[src/rtl/fetch_stage_if.sv]
// Instruction-memory read port between the fetch stage (master) and the memory (slave).
interface fetch_stage_if;
    logic        o_imem_req;
    logic [7:0]  o_imem_addr;
    logic        i_imem_ack;
    logic [15:0] i_imem_rdata;

    modport master (output o_imem_req, o_imem_addr, input i_imem_ack, i_imem_rdata);
    modport slave  (input o_imem_req, o_imem_addr, output i_imem_ack, i_imem_rdata);
endinterface

[src/rtl/fetch_stage.sv]
// Instruction fetch stage: PC, imem request handshake, IF/ID register with a
// one-entry skid buffer for stalls and deferred redirect for in-flight branches.
module fetch_stage #(
    parameter logic [7:0] RESET_PC = 8'h00
) (
    input  logic               clk,
    input  logic               reset_n,
    input  logic               i_run,
    input  logic               i_stall,
    input  logic               i_branch,
    input  logic [7:0]         i_branch_target,
    fetch_stage_if.master      imem,
    output logic [15:0]        o_instr,
    output logic [3:0]         o_opcode,
    output logic [7:0]         o_pc,
    output logic               o_valid
);
    localparam logic [1:0] IDLE  = 2'd0;
    localparam logic [1:0] FETCH = 2'd1;
    localparam logic [1:0] HOLD  = 2'd2;

    logic [1:0]  state_q, state_d;
    logic [7:0]  pc_q, pc_d;
    logic [15:0] instr_q, instr_d;
    logic [7:0]  opc_q, opc_d;
    logic        valid_q, valid_d;
    logic [15:0] skid_instr_q, skid_instr_d;
    logic [7:0]  skid_pc_q, skid_pc_d;
    logic        skid_vld_q, skid_vld_d;
    logic        redir_vld_q, redir_vld_d;
    logic [7:0]  redir_pc_q, redir_pc_d;
    logic [7:0]  pc_inc;
    logic        ack;

    assign pc_inc = pc_q + 8'd1;
    assign ack    = imem.i_imem_ack;

    always_comb begin
        state_d      = state_q;
        pc_d         = pc_q;
        instr_d      = instr_q;
        opc_d        = opc_q;
        valid_d      = valid_q;
        skid_instr_d = skid_instr_q;
        skid_pc_d    = skid_pc_q;
        skid_vld_d   = skid_vld_q;
        redir_vld_d  = redir_vld_q;
        redir_pc_d   = redir_pc_q;
        case (state_q)
            IDLE: begin
                if (i_branch) begin
                    pc_d       = i_branch_target;
                    valid_d    = 1'b0;
                    skid_vld_d = 1'b0;
                end
                if (i_run) state_d = FETCH;
            end
            FETCH: begin
                if (i_branch) begin
                    valid_d    = 1'b0;
                    skid_vld_d = 1'b0;
                    if (ack) begin
                        pc_d        = i_branch_target;
                        redir_vld_d = 1'b0;
                    end else begin
                        // address must stay stable until ack; redirect after it
                        redir_vld_d = 1'b1;
                        redir_pc_d  = i_branch_target;
                    end
                end else if (ack) begin
                    if (redir_vld_q) begin
                        pc_d        = redir_pc_q;
                        redir_vld_d = 1'b0;
                        if (!i_stall) valid_d = 1'b0;
                    end else if (i_stall) begin
                        skid_instr_d = imem.i_imem_rdata;
                        skid_pc_d    = pc_q;
                        skid_vld_d   = 1'b1;
                        pc_d         = pc_inc;
                        state_d      = HOLD;
                    end else begin
                        instr_d = imem.i_imem_rdata;
                        opc_d   = pc_q;
                        valid_d = 1'b1;
                        pc_d    = pc_inc;
                    end
                end else if (!i_stall) begin
                    valid_d = 1'b0;
                end
            end
            HOLD: begin
                if (i_branch) begin
                    valid_d    = 1'b0;
                    skid_vld_d = 1'b0;
                    pc_d       = i_branch_target;
                    state_d    = FETCH;
                end else if (!i_stall) begin
                    instr_d    = skid_instr_q;
                    opc_d      = skid_pc_q;
                    valid_d    = skid_vld_q;
                    skid_vld_d = 1'b0;
                    state_d    = FETCH;
                end
            end
            default: state_d = IDLE;
        endcase
    end

    always_ff @(posedge clk) begin
        if (!reset_n) begin
            state_q      <= IDLE;
            pc_q         <= RESET_PC;
            instr_q      <= 16'h0000;
            opc_q        <= 8'h00;
            valid_q      <= 1'b0;
            skid_instr_q <= 16'h0000;
            skid_pc_q    <= 8'h00;
            skid_vld_q   <= 1'b0;
            redir_vld_q  <= 1'b0;
            redir_pc_q   <= 8'h00;
        end else begin
            state_q      <= state_d;
            pc_q         <= pc_d;
            instr_q      <= instr_d;
            opc_q        <= opc_d;
            valid_q      <= valid_d;
            skid_instr_q <= skid_instr_d;
            skid_pc_q    <= skid_pc_d;
            skid_vld_q   <= skid_vld_d;
            redir_vld_q  <= redir_vld_d;
            redir_pc_q   <= redir_pc_d;
        end
    end

    assign imem.o_imem_req  = (state_q == FETCH);
    assign imem.o_imem_addr = pc_q;
    assign o_instr          = instr_q;
    assign o_opcode         = instr_q[15:12];
    assign o_pc             = opc_q;
    assign o_valid          = valid_q;
endmodule

[src/flat_wrapper.sv]
// flat-port wrapper written by rule: the top's interface ports become plain ports
module fetch_stage_flat 
#(
    parameter logic [7:0] RESET_PC = 8'h00
)
  (clk, reset_n, i_run, i_stall, i_branch, i_branch_target, o_instr, o_opcode, o_pc, o_valid, imem_o_imem_req, imem_o_imem_addr, imem_i_imem_ack, imem_i_imem_rdata);
  fetch_stage_if imem_i ();
  input  logic clk;
  input  logic reset_n;
  input  logic i_run;
  input  logic i_stall;
  input  logic i_branch;
  input  logic [7:0] i_branch_target;
  output logic [15:0] o_instr;
  output logic [3:0] o_opcode;
  output logic [7:0] o_pc;
  output logic o_valid;
  output wire logic [$bits(imem_i.o_imem_req)-1:0] imem_o_imem_req;
  output wire logic [$bits(imem_i.o_imem_addr)-1:0] imem_o_imem_addr;
  input wire logic [$bits(imem_i.i_imem_ack)-1:0] imem_i_imem_ack;
  input wire logic [$bits(imem_i.i_imem_rdata)-1:0] imem_i_imem_rdata;
  assign imem_o_imem_req = imem_i.o_imem_req;
  assign imem_o_imem_addr = imem_i.o_imem_addr;
  assign imem_i.i_imem_ack = imem_i_imem_ack;
  assign imem_i.i_imem_rdata = imem_i_imem_rdata;
  fetch_stage #(.RESET_PC(RESET_PC)) u_core (.clk(clk), .reset_n(reset_n), .i_run(i_run), .i_stall(i_stall), .i_branch(i_branch), .i_branch_target(i_branch_target), .imem(imem_i), .o_instr(o_instr), .o_opcode(o_opcode), .o_pc(o_pc), .o_valid(o_valid));
endmodule
[config.mk]
export PLATFORM = ihp-sg13g2
export DESIGN_NAME = fetch_stage_flat
export DESIGN_NICKNAME = d
export VERILOG_FILES = /design/src/rtl/fetch_stage_if.sv /design/src/rtl/fetch_stage.sv /design/src/flat_wrapper.sv
export SDC_FILE = /design/constraint.sdc
export NUM_CORES = 1
export LEC_CHECK = 0
export ABC_AREA = 1
export BUFFER_PORTS_ARGS = -buffer_cell sg13g2_buf_4
export CORE_MARGIN = 20
export CORE_UTILIZATION = 36
export CTS_CLUSTER_SIZE = 7
export DETAILED_ROUTE_END_ITERATION = 10
export MAX_ROUTING_LAYER = Metal4
export PLACE_DENSITY = 0.55
export SETUP_SLACK_MARGIN = 0.15
export SYNTH_ARGS = -nofsm -noshare
export SYNTH_HDL_FRONTEND = slang
export SYNTH_SLANG_ARGS = --single-unit
[constraint.sdc]
create_clock -name clk -period 3 [get_ports clk]
set_clock_uncertainty 0.1 [all_clocks]
set_input_delay 0.15 -clock clk [delete_from_list [all_inputs] [get_ports clk]]
set_output_delay 0.15 -clock clk [all_outputs]
set_load 0.03 [all_outputs]
* After elaboration in Yosys (flattened, before gate mapping)
Cells that the tools add are included.
Storage, ports and cells: register bits 69, word-level logic and storage cells 92
Operators by class: $add $sub $neg 1, eq/ne operators 17, mux-type cells 47, bitwise logic cells 3, reduce and logical (&&, ||, !) cells 14
Operators by type and width (number):
- 16-bit two-way mux | 6
- 8-bit two-way mux | 11
- 16-bit case mux with 2 select lines | 1
- 8-bit case mux with 2 select lines | 2
- 1-bit two-way mux | 17
- 2-bit inequality test (second input constant) | 8
- 2-bit two-way mux | 7
- 6-bit AND reduction | 2
- 3-bit inequality test (second input constant) | 3
- 8-bit by 1-bit adder with 8-bit output (second input constant) | 1
- 7-bit AND reduction | 1
- 1-bit case mux with 3 select lines | 2
- 2-bit case mux with 3 select lines | 1
- 3-bit AND reduction | 2
- 2-bit nonzero test | 3
- 5-bit by 4-bit inequality test with 1-bit output (second input constant) | 1
- 5-bit AND reduction | 1
- 2-bit by 1-bit inequality test with 1-bit output (second input constant) | 2
- 4-bit AND reduction | 1
- 3-bit by 2-bit inequality test with 1-bit output (second input constant) | 1
- 1-bit inverter | 3
- 3-bit nonzero test | 1
- 2-bit by 1-bit == test with 1-bit output (second input constant) | 1
- 2-bit == test (second input constant) | 1
- other kinds (3) | 3

* Longest topological paths before layout
Gate-level depths: netlist (run 1).
word-level depth 5, depth in mapped cells 10, gate-level depth less buffers 10

* Worst setup path before layout (run 1)
No wires, ideal clock.
path type flip-flop to flip-flop, from register u_core.state_q[0], to register u_core.instr_q[12], in the netlist u_core.o_instr[12], library setup time 124 ps, data arrival time 985 ps, required time 2776 ps, path slack 1791 ps, cell stages (with the launch flop) 10, buffers on the path 1, path through dfrbpq_1 -> inv_4 -> nor2_2 -> nand2b_2 -> inv_2 -> o21ai_1 -> inv_2 -> buf_4 -> o21ai_1 -> a21oi_1
On the way: word-level cells in the longest chain between the ends 3, elaborated cells between the ends (all ways) 11, those cells by class 8 x eq/ne; 1 x mux; 2 x reduce/logical
Ends and longest elaborated chain:
- from (decl) | line fetch_stage.sv:22 | logic [1:0] state_q, state_d;
- from (signal assigned) | line fetch_stage.sv:122 | state_q <= state_d;
- 2-bit by 1-bit == test with 1-bit output *
- via imem_o_imem_req | line flat_wrapper.sv:18 | output wire logic [$bits(imem_i.o_imem_req)-1:0] imem_o_imem_req;
- 2-bit inequality test (no source line) (tied with other cells)
- 7-bit AND reduction (no source line)
- to (signal assigned) | line fetch_stage.sv:124 | instr_q <= instr_d;
- to (decl) | line fetch_stage.sv:24 | logic [15:0] instr_q, instr_d;
Mark *: on every way through the listed nets, which the timed path passes. The rest lies on a longest branch. A chain may end at the register's enable or synchronous reset.

* Final worst setup path (run 1)
from register u_core.state_q[0], to register u_core.instr_q[5], in the netlist u_core.o_instr[5]
On the way: word-level cells in the longest chain between the ends 3, elaborated cells between the ends (all ways) 11, those cells by class 8 x eq/ne; 1 x mux; 2 x reduce/logical
Ends and longest elaborated chain:
- 2-bit by 1-bit == test with 1-bit output / 2-bit == test (equally long branches) | line fetch_stage.sv:49 | case (state_q)
- 2-bit inequality test (no source line) (tied with other cells)
- 7-bit AND reduction (no source line)
Parallel ways exist; a longest one is shown, timed or not.

==> results.cfg, run 1 <==
[run_status]
status = finished, violations left
violations = max-fanout violations

[floorplan]
die_y_um = 172
nWellTaps = 0
rows = 34
die-area_um2 = 29500
core_um2 = 16800
initial_utilization = 0.370
die_w_um = 172
io_pins = 68

[logic_synthesis]
synth_top_area_share = 0.542
ys_seq_area_frac = 0.542
syn_area_per_cell_um2 = 15.4
syn_inst = 405
yosys_warnings = 1
synth_cell_type_count = 28
ys_seq_elements = 69
synth_area_um2 = 6240
yosys.area.top_type = dfrbpq_1
synth_area_leaders = dfrbpq_1, a21oi_1, o21ai_1

[job]
drv_cap = 0

[pwr]
p_seq_frac = 0.580
clockPowerShare = 0.287
p_leak_uw = 0.564
p_sw_uw = 473
pwr-share-comb = 0.133
internal_power_uw = 1880
power_density_nw_per_um2 = 273
peakVddDrop_uv = 6340
sw_frac_of_total = 0.201

[layout]
syn_to_final_growth_pct = 38.2
n_antenna_cell = 0
drive_above_1_share = 0.154
layout_common_cells = a21oi_1, o21ai_1, dfrbpq_1, tiehi, buf_4
layout_commonest_cell = a21oi_1
seqCellArea_um2 = 3380
fin_nets = 625
nFillCells = 999
multi_input_area_um2 = 2290

[timing]
worst_slack_ns = 1.19
tns_ns = 0
report.final.hold_viol_count = 0
setup_viol = 0
grt_setup_unrepaired = no
slew_headroom = 0.851
final-max-slew-violation-count = 0
hold_slack_ns = 0.0554
finalCritPeriodShare = 0.605
worst_pin_slew_ns = 0.374
fmax_ghz = 0.551
drv_fanout = 1
layout_min_cycle_time_ns = 1.81

[grt]
top_usage_layer = Metal2
grt_pass1_vias = 3312
track_usage = 0.0817
grt_use_metal4 = 0
grt_use_metal3 = 0.0930
antenna_found_initial = 0
grt_pass1_wl_um = 19700
grt_max_degree = 17
grt_util_metal2 = 0.148
grt_overflow = 0

[clocking]
cts_resized = 0
path_clk_slew_ns = 0.03
clock_latency_ns = 0.33
cts-buffers-inserted = 17
root_buffer = buf_4
cts.sinks = 69
cts_tree = built
h-tree-depth = 4
cts.path.max_buffers = 2

[placed_design]
dp_hpwl_um = 9060
portBuffers = 67
gp_congestion = 0.636
place_ws_ns = 1.34

[detailed_routing]
dr.pass1.iters = 4
vias = 3088
drt_iter0_drc = 119
totalWireLength_um = 11900
wl_per_cell_um = 19.6
avgViaCountPerCell = 5.11
antenna_left = 0
route.detailed.drc = 0

[min_path]
hold_path_class = in -> reg
hold_start = imem_i_imem_ack
holdPathStages = 4
worst_hold_path.endpoint = u_core.redir_pc_q[0]

[worst_setup_path]
required_ns = 3.11
arrival_ns = 1.93
r2r_cells = 10
endpoint_kind = flip-flop
r2r_slack_ns = 1.19
cp_max_fo = 8
critPathKind = reg -> reg
r2r_start = u_core.state_q[0]
start_kind = flip-flop
timing.rr.end = u_core.o_instr[5]
startpoint = u_core.state_q[0]
how the worst max path moves through the flow:
stage / end / slack (ns)
2_1_floorplan: u_core.o_instr[12] / 1.79
3_3_place_gp: u_core.o_instr[15] / 1.35
3_5_place_dp: u_core.o_instr[4] / 1.34
4_1_cts: u_core.o_instr[5] / 1.16
5_1_grt: u_core.o_instr[5] / 1.01
6_report: u_core.o_instr[5] / 1.19
synth_stat cells, drive strengths merged:
cell type / count
a21oi: 106
buf: 31
tiehi: 1
and2: 2
dfrbpq: 69
nand2: 22
a22oi: 3
xor2: 1
a21o: 1
inv: 47
nand3b: 1
nor2: 33
nor3: 3
nand4: 2
nand3: 5
nand2b: 2
o21ai: 72
xnor2: 2
nor2b: 2
stage by stage:
| step | power, uW | instance area, um^2 | utilization | cells |
|---|---|---|---|---|
| finish | 2350 | 8620 | 0.512 | 604 |
| global route | 2450 | 8620 | 0.512 | 604 |
| CTS | 2380 | 8620 | 0.512 | 604 |
| detailed placement | 1670 | 7680 | 0.456 | 546 |
| global placement | 1660 | 7680 | 0.456 | 546 |
| floorplan | 1550 | 6730 | - | 473 |
cells by family after synthesis:
| group | share of synthesized area |
|---|---|
| compound gates | 0.266 |
| xor+xnor | 0.00698 |
| buf+inv | 0.0899 |
| flops | 0.542 |
| other cells | 0.00116 |
| simple gates | 0.0937 |
cell type report:
type	count	area share
Timing Repair Buffer	134	0.201
Clock buffer	17	0.0455
Clock inverter	11	0.00695
Sequential cell	69	0.392
Inverter	47	0.0309
Multi-Input combinational cell	257	0.265
Tie cell	69	0.0581
what timing repair did:
item,in CTS,in global routing
hold buffers,30,0
setup buffers,0,0
endpoints found under the hold margin,50,0
per-layer routing:
layer	vias to the layer above	routed length, um
Metal3	24	5280
Metal4	0	79
Metal2	1325	6500
Metal1	1739	-
Metal5	-	0
power by group through the flow:
| stage | registers [uW] | logic, uW | clock network (uW) |
|---|---|---|---|
| 2_1_floorplan | 1400 | 146 | 0 |
| 3_3_place_gp | 1380 | 285 | 0 |
| 3_5_place_dp | 1380 | 287 | 0 |
| 4_1_cts | 1370 | 314 | 696 |
| 5_1_grt | 1370 | 348 | 734 |
| 6_report | 1360 | 312 | 676 |
worst max-delay path, cell delays in order, from the launching register on:
cell and delay [ns]:
dfrbpq_1 0.21, inv_4 0.05, nand2_1 0.05, buf_1 0.17, buf_1 0.17, buf_1 0.18
buf_1 0.18, nor2_1 0.06, a21oi_1 0.08, a21oi_1 0.07, dlygate4sd3_1 0.38
state kept, by name, summed over array words and instances, names as in the netlist:
signal	count
u_core.o_valid	1
u_core.state_q	2
u_core.o_instr	16
u_core.o_pc	8
u_core.skid_pc_q	8
u_core.imem.o_imem_addr	8
u_core.redir_pc_q	8
u_core.skid_instr_q	16
u_core.redir_vld_q	1
u_core.skid_vld_q	1
(Power assumes the default switching activity.)
==> run 2: changes to the inputs <==
- ABC_AREA: 1 -> 0
- clock period: 3 -> 1.7 ns (I/O delays scaled with it)
==> run 2 against run 1 <==
Net effect: the run still ends with max-fanout violations unresolved; clock-buffer cell count did not move; global-route usage is 0.18 points lower; synthesized area grew 6.8%; fmax increased by 23%; via count is 0.26% higher; critical path depth fell by 3; wire length grew 5.2%; combinational power rose by 22%; core utilization decreased by 0.64 points; cell count is 0.50% higher; non-clock buffer count rose by 11; die area grew 5.2%; critical endpoint is now u_core.redir_pc_q[6].
==> results.cfg, run 2 <==
[floorplan]
core_um2 = 18000
die_w_um = 176
io_pins = 68
nWellTaps = 0
rows = 35
die_y_um = 176
initial_utilization = 0.371
die-area_um2 = 31000

[worst_setup_path]
r2r_cells = 7
r2r_start = u_core.state_q[1]
r2r_slack_ns = 0.23
cp_max_fo = 8
startpoint = u_core.state_q[1]
timing.rr.end = u_core.redir_pc_q[6]
critPathKind = reg -> reg
endpoint_kind = flip-flop
arrival_ns = 1.57
start_kind = flip-flop
required_ns = 1.80

[pwr]
power_density_nw_per_um2 = 426
peakVddDrop_uv = 10700
p_leak_uw = 0.609
power_uw = 3870

[logic_synthesis]
syn_area_per_cell_um2 = 16.8
ys_top_cells_by_count = dfrbpq_1, a21oi_1, nand2_1
ys.flop_type = dfrbpq_1
yosys.area.top_type = dfrbpq_1
yosysMostFrequentCell = dfrbpq_1
synth_top_area_share = 0.507
synth_area_um2 = 6660
ys_seq_elements = 69
synth_area_leaders = dfrbpq_1, a21oi_1, mux2_1
syn_inst = 397
yosys_warnings = 1
synth_cell_type_count = 33
ys_seq_area_frac = 0.507

[job]
drv_cap = 0

[detailed_routing]
route.detailed.drc = 0
wl_per_cell_um = 20.6
wl_metal2_um = 6540
antenna_left = 0
wl_metal3_um = 5820
avgViaCountPerCell = 5.10
drt_iter0_drc = 105
vias = 3096
totalWireLength_um = 12500
wl_metal4_um = 121
dr.pass1.iters = 4

[timing]
finalCritPeriodShare = 0.866
grt_setup_unrepaired = no
final-max-slew-violation-count = 0
worst_pin_slew_ns = 0.261
worst_slack_ns = 0.227
slew_headroom = 0.896
layout_min_cycle_time_ns = 1.47
fmax_ghz = 0.679
hold_slack_ns = 0.202
report.final.hold_viol_count = 0
tns_ns = 0
drv_fanout = 1
setup_viol = 0

[layout]
syn_to_final_growth_pct = 36.3
final_util = 0.505
n_antenna_cell = 0
layout_common_cells = tiehi, buf_4, dfrbpq_1
fin_nets = 628
layout_commonest_cell = tiehi
drive_above_1_share = 0.165

[min_path]
hold_path_class = reg -> reg
worst_hold_path.endpoint = u_core.skid_pc_q[4]
holdPathStages = 2
hold_start = u_core.skid_pc_q[4]

[placed_design]
portBuffers = 67
gp_congestion = 0.618
place_ws_ns = 0.249
dp_hpwl_um = 9580

[grt]
grt_overflow = 0
grt_pass1_wl_um = 20700
antenna_found_initial = 0
grt_max_degree = 17
track_usage = 0.0799
grt_pass1_vias = 3352

[clocking]
cts-buffers-inserted = 17
cts.path.max_buffers = 2
cts.sinks = 69
cts_tree = built
root_buffer = buf_4
h-tree-depth = 4
path_clk_slew_ns = 0.03
clock_latency_ns = 0.33

[run_status]
status = finished, violations left
violations = max-fanout violations
## run 2: changes by cell type after synthesis, sizes merged, moves of 2 or more
| cell | change |
|---|---|
| a21oi | -55 |
| inv | -36 |
| nor2 | -2 |
| nand2b | +26 |
| o21ai | -47 |
| nor3 | +24 |
| nand2 | +24 |
| a22oi | -2 |
| a221oi | +5 |
| nand3 | -2 |
| or3 | +2 |
| nor2b | +28 |
| mux2 | +24 |
## run 2: cell type report
class                           instances  area (um^2)
Clock buffer                           17          392
Clock inverter                         11         59.9
Fill cell                            1061         8890
Inverter                               11         65.3
Multi-Input combinational cell        285         2790
Sequential cell                        69         3380
Tie cell                               69          501
Timing Repair Buffer                  145         1890
## run 2: routing by layer
metal   up-vias  track usage  part of all wire
Metal5        -            -                 0
Metal2     1339        0.137              0.52
Metal1     1733            -                 -
Metal4        0            0            0.0097
Metal3       24       0.0972              0.47
## run 2: how the worst max path moves through the flow
stage / endpoint / cells after the start
floorplan: u_core.imem.o_imem_addr[7] / 5
global placement: u_core.o_instr[2] / 8
detailed placement: u_core.o_instr[3] / 7
CTS: u_core.redir_pc_q[7] / 7
global route: u_core.redir_pc_q[7] / 7
finish: u_core.redir_pc_q[6] / 7
## run 2: logic make-up (layout without fill, tap and decap cells)
family	count (synthesis)	after routing	synth area share
flops	69	69	0.507
xor+xnor	5	5	0.0109
other cells	1	69	0.00109
simple gates	173	173	0.222
mux	24	24	0.0654
buf+inv	42	184	0.0746
compound gates	83	83	0.119
## run 2: report_power, final
part / switching [uW] / total [uW] / internal [uW]
Combinational: 189 / 380 / 191
Clock: 470 / 1200 / 728
Sequential: 30.3 / 2290 / 2260
## run 2: what timing repair did
action,in CTS,in global routing
hold buffers,38,0
setup endpoints to repair,0,11
hold endpoints to repair,55,0
resized for setup,0,4
setup buffers,0,0
## run 2: stage by stage
step / instances / instance area, um^2
floorplan: 465 / 7160
global placement: 541 / 7990
detailed placement: 541 / 7990
CTS: 607 / 9070
global route: 607 / 9080
finish: 607 / 9080
## run 2: worst max-delay path, stage by stage, from the launching register on
cell,delay [ns]
dfrbpq_1,0.22
nand2b_2,0.18
inv_4,0.07
nand2_2,0.08
nor2_2,0.16
nand2_1,0.09
dlygate4sd3_1,0.39
a21oi_1,0.06
==> run 3: changes to the inputs <==
- CORE_ASPECT_RATIO: default -> 1.5
==> run 3 against run 2 <==
Net effect: the flow still finishes with violations (max-fanout violations); global-route usage barely moved; worst setup slack improved by 0.014 ns; worst hold slack barely moved; wire length rose by 0.32%; combinational power barely moved; non-clock buffer count rose by 3.
==> results.cfg, run 3 (same netlist as run 2, synthesis figures left out) <==
[placed_design]
dp_hpwl_um = 9840
portBuffers = 67
gp_congestion = 0.613

[detailed_routing]
dr.max_layer_used = Metal4
wl_per_cell_um = 20.5
vias = 3075
dr.pass1.iters = 4
totalWireLength_um = 12500
route.detailed.drc = 0
wl_metal3_um = 5090
drt_iter0_drc = 126
avgViaCountPerCell = 5.04
wl_metal2_um = 7360
wl_metal4_um = 78
antenna_left = 0

[floorplan]
die-area_um2 = 31200
die_w_um = 151
io_pins = 68
rows = 43
nWellTaps = 0
initial_utilization = 0.370
die_y_um = 207
core_um2 = 18000

[grt]
track_usage = 0.0794
grt_pass1_wl_um = 20000
grt_overflow = 0
grt_max_degree = 17
grt_pass1_vias = 3249
antenna_found_initial = 0

[timing]
grt_setup_unrepaired = no
finalCritPeriodShare = 0.858
tns_ns = 0
hold_slack_ns = 0.202
fmax_ghz = 0.686
final-max-slew-violation-count = 0
worst_pin_slew_ns = 0.293
slew_headroom = 0.883
layout_min_cycle_time_ns = 1.46
report.final.hold_viol_count = 0
setup_viol = 0
drv_fanout = 1

[pwr]
p_leak_uw = 0.599
power_density_nw_per_um2 = 495
peakVddDrop_uv = 8700

[worst_setup_path]
cp_max_fo = 8
required_ns = 1.76
start_kind = flip-flop
critPathKind = reg -> reg
arrival_ns = 1.52
endpoint_kind = flip-flop

[run_status]
violations = max-fanout violations
status = finished, violations left

[layout]
drive_above_1_share = 0.161
n_antenna_cell = 0
final_util = 0.523
syn_to_final_growth_pct = 41.5
layout_common_cells = buf_4, dfrbpq_1, tiehi
layout_commonest_cell = buf_4
nFillCells = 1038
fin_nets = 631

[clocking]
h-tree-depth = 4
cts.path.max_buffers = 2
path_clk_slew_ns = 0.03
root_buffer = buf_8
cts_tree = built
clock_latency_ns = 0.29
cts.sinks = 69
cts-buffers-inserted = 17

[min_path]
hold_path_class = reg -> reg

[job]
drv_cap = 0
## run 3: cell types whose count changed in the layout (fill, tap and decap cells not counted), moves of 2 or more
cell,before,now
buf_8,16,1
buf_16,0,16
buf_4,68,70
buf_1,36,41
dlygate4sd3_1,38,34
## run 3: power breakdown
| group | total [uW] | switching (uW) | internal (uW) |
|---|---|---|---|
| Clock | 2000 | 571 | 1430 |
| Combinational | 377 | 187 | 190 |
| Sequential | 2300 | 32.0 | 2270 |
## run 3: per-layer routing
metal | up-vias | track usage
Metal5 | - | -
Metal4 | 0 | 0
Metal3 | 28 | 0.0875
Metal2 | 1304 | 0.149
Metal1 | 1743 | -
## run 3: area by class of cell
| class | count | area (um^2) | share of cell area |
|---|---|---|---|
| Timing Repair Buffer | 148 | 1900 | 0.201 |
| Clock buffer | 17 | 749 | 0.0795 |
| Sequential cell | 69 | 3380 | 0.358 |
| Multi-Input combinational cell | 285 | 2780 | 0.295 |
| Tie cell | 69 | 501 | 0.0531 |
| Clock inverter | 11 | 59.9 | 0.00635 |
| Inverter | 11 | 65.3 | 0.00693 |
## run 3: repair_timing
item,CTS,global route
hold buffers,34,0
endpoints found under the hold margin,54,0
gates resized for setup,0,1
setup buffers,0,5
setup endpoints to repair,0,6
## run 3: path summary, 6_finish.rpt
path                       start                   end  slack (ns)  cells after the start
max reg2reg    u_core.state_q[0]  u_core.redir_pc_q[2]        0.24                      7
min reg2reg  u_core.skid_pc_q[5]   u_core.skid_pc_q[5]        0.20                      2
max            u_core.state_q[0]  u_core.redir_pc_q[2]        0.24                      7
min          u_core.skid_pc_q[5]   u_core.skid_pc_q[5]        0.20                      2
## run 3: critical path, cell delays in order (launching register included)
cell	delay (ns)
dfrbpq_1	0.26
nand2b_2	0.12
inv_4	0.06
nand2_2	0.08
nor2_2	0.17
nand2_1	0.08
dlygate4sd3_1	0.39
a21oi_1	0.07
## run 3: stage by stage
| stage | setup WS (ns) | cells | total power, uW | cell area (um^2) |
|---|---|---|---|---|
| 2_1_floorplan | 0.432 | 465 | 2520 | 7160 |
| 3_3_place_gp | 0.295 | 543 | 2650 | 8030 |
| 3_5_place_dp | 0.270 | 543 | 2650 | 8030 |
| 4_1_cts | 0.239 | 605 | 4720 | 9390 |
| 5_1_grt | 0.152 | 610 | 4830 | 9430 |
| 6_report | 0.241 | 610 | 4670 | 9430 |
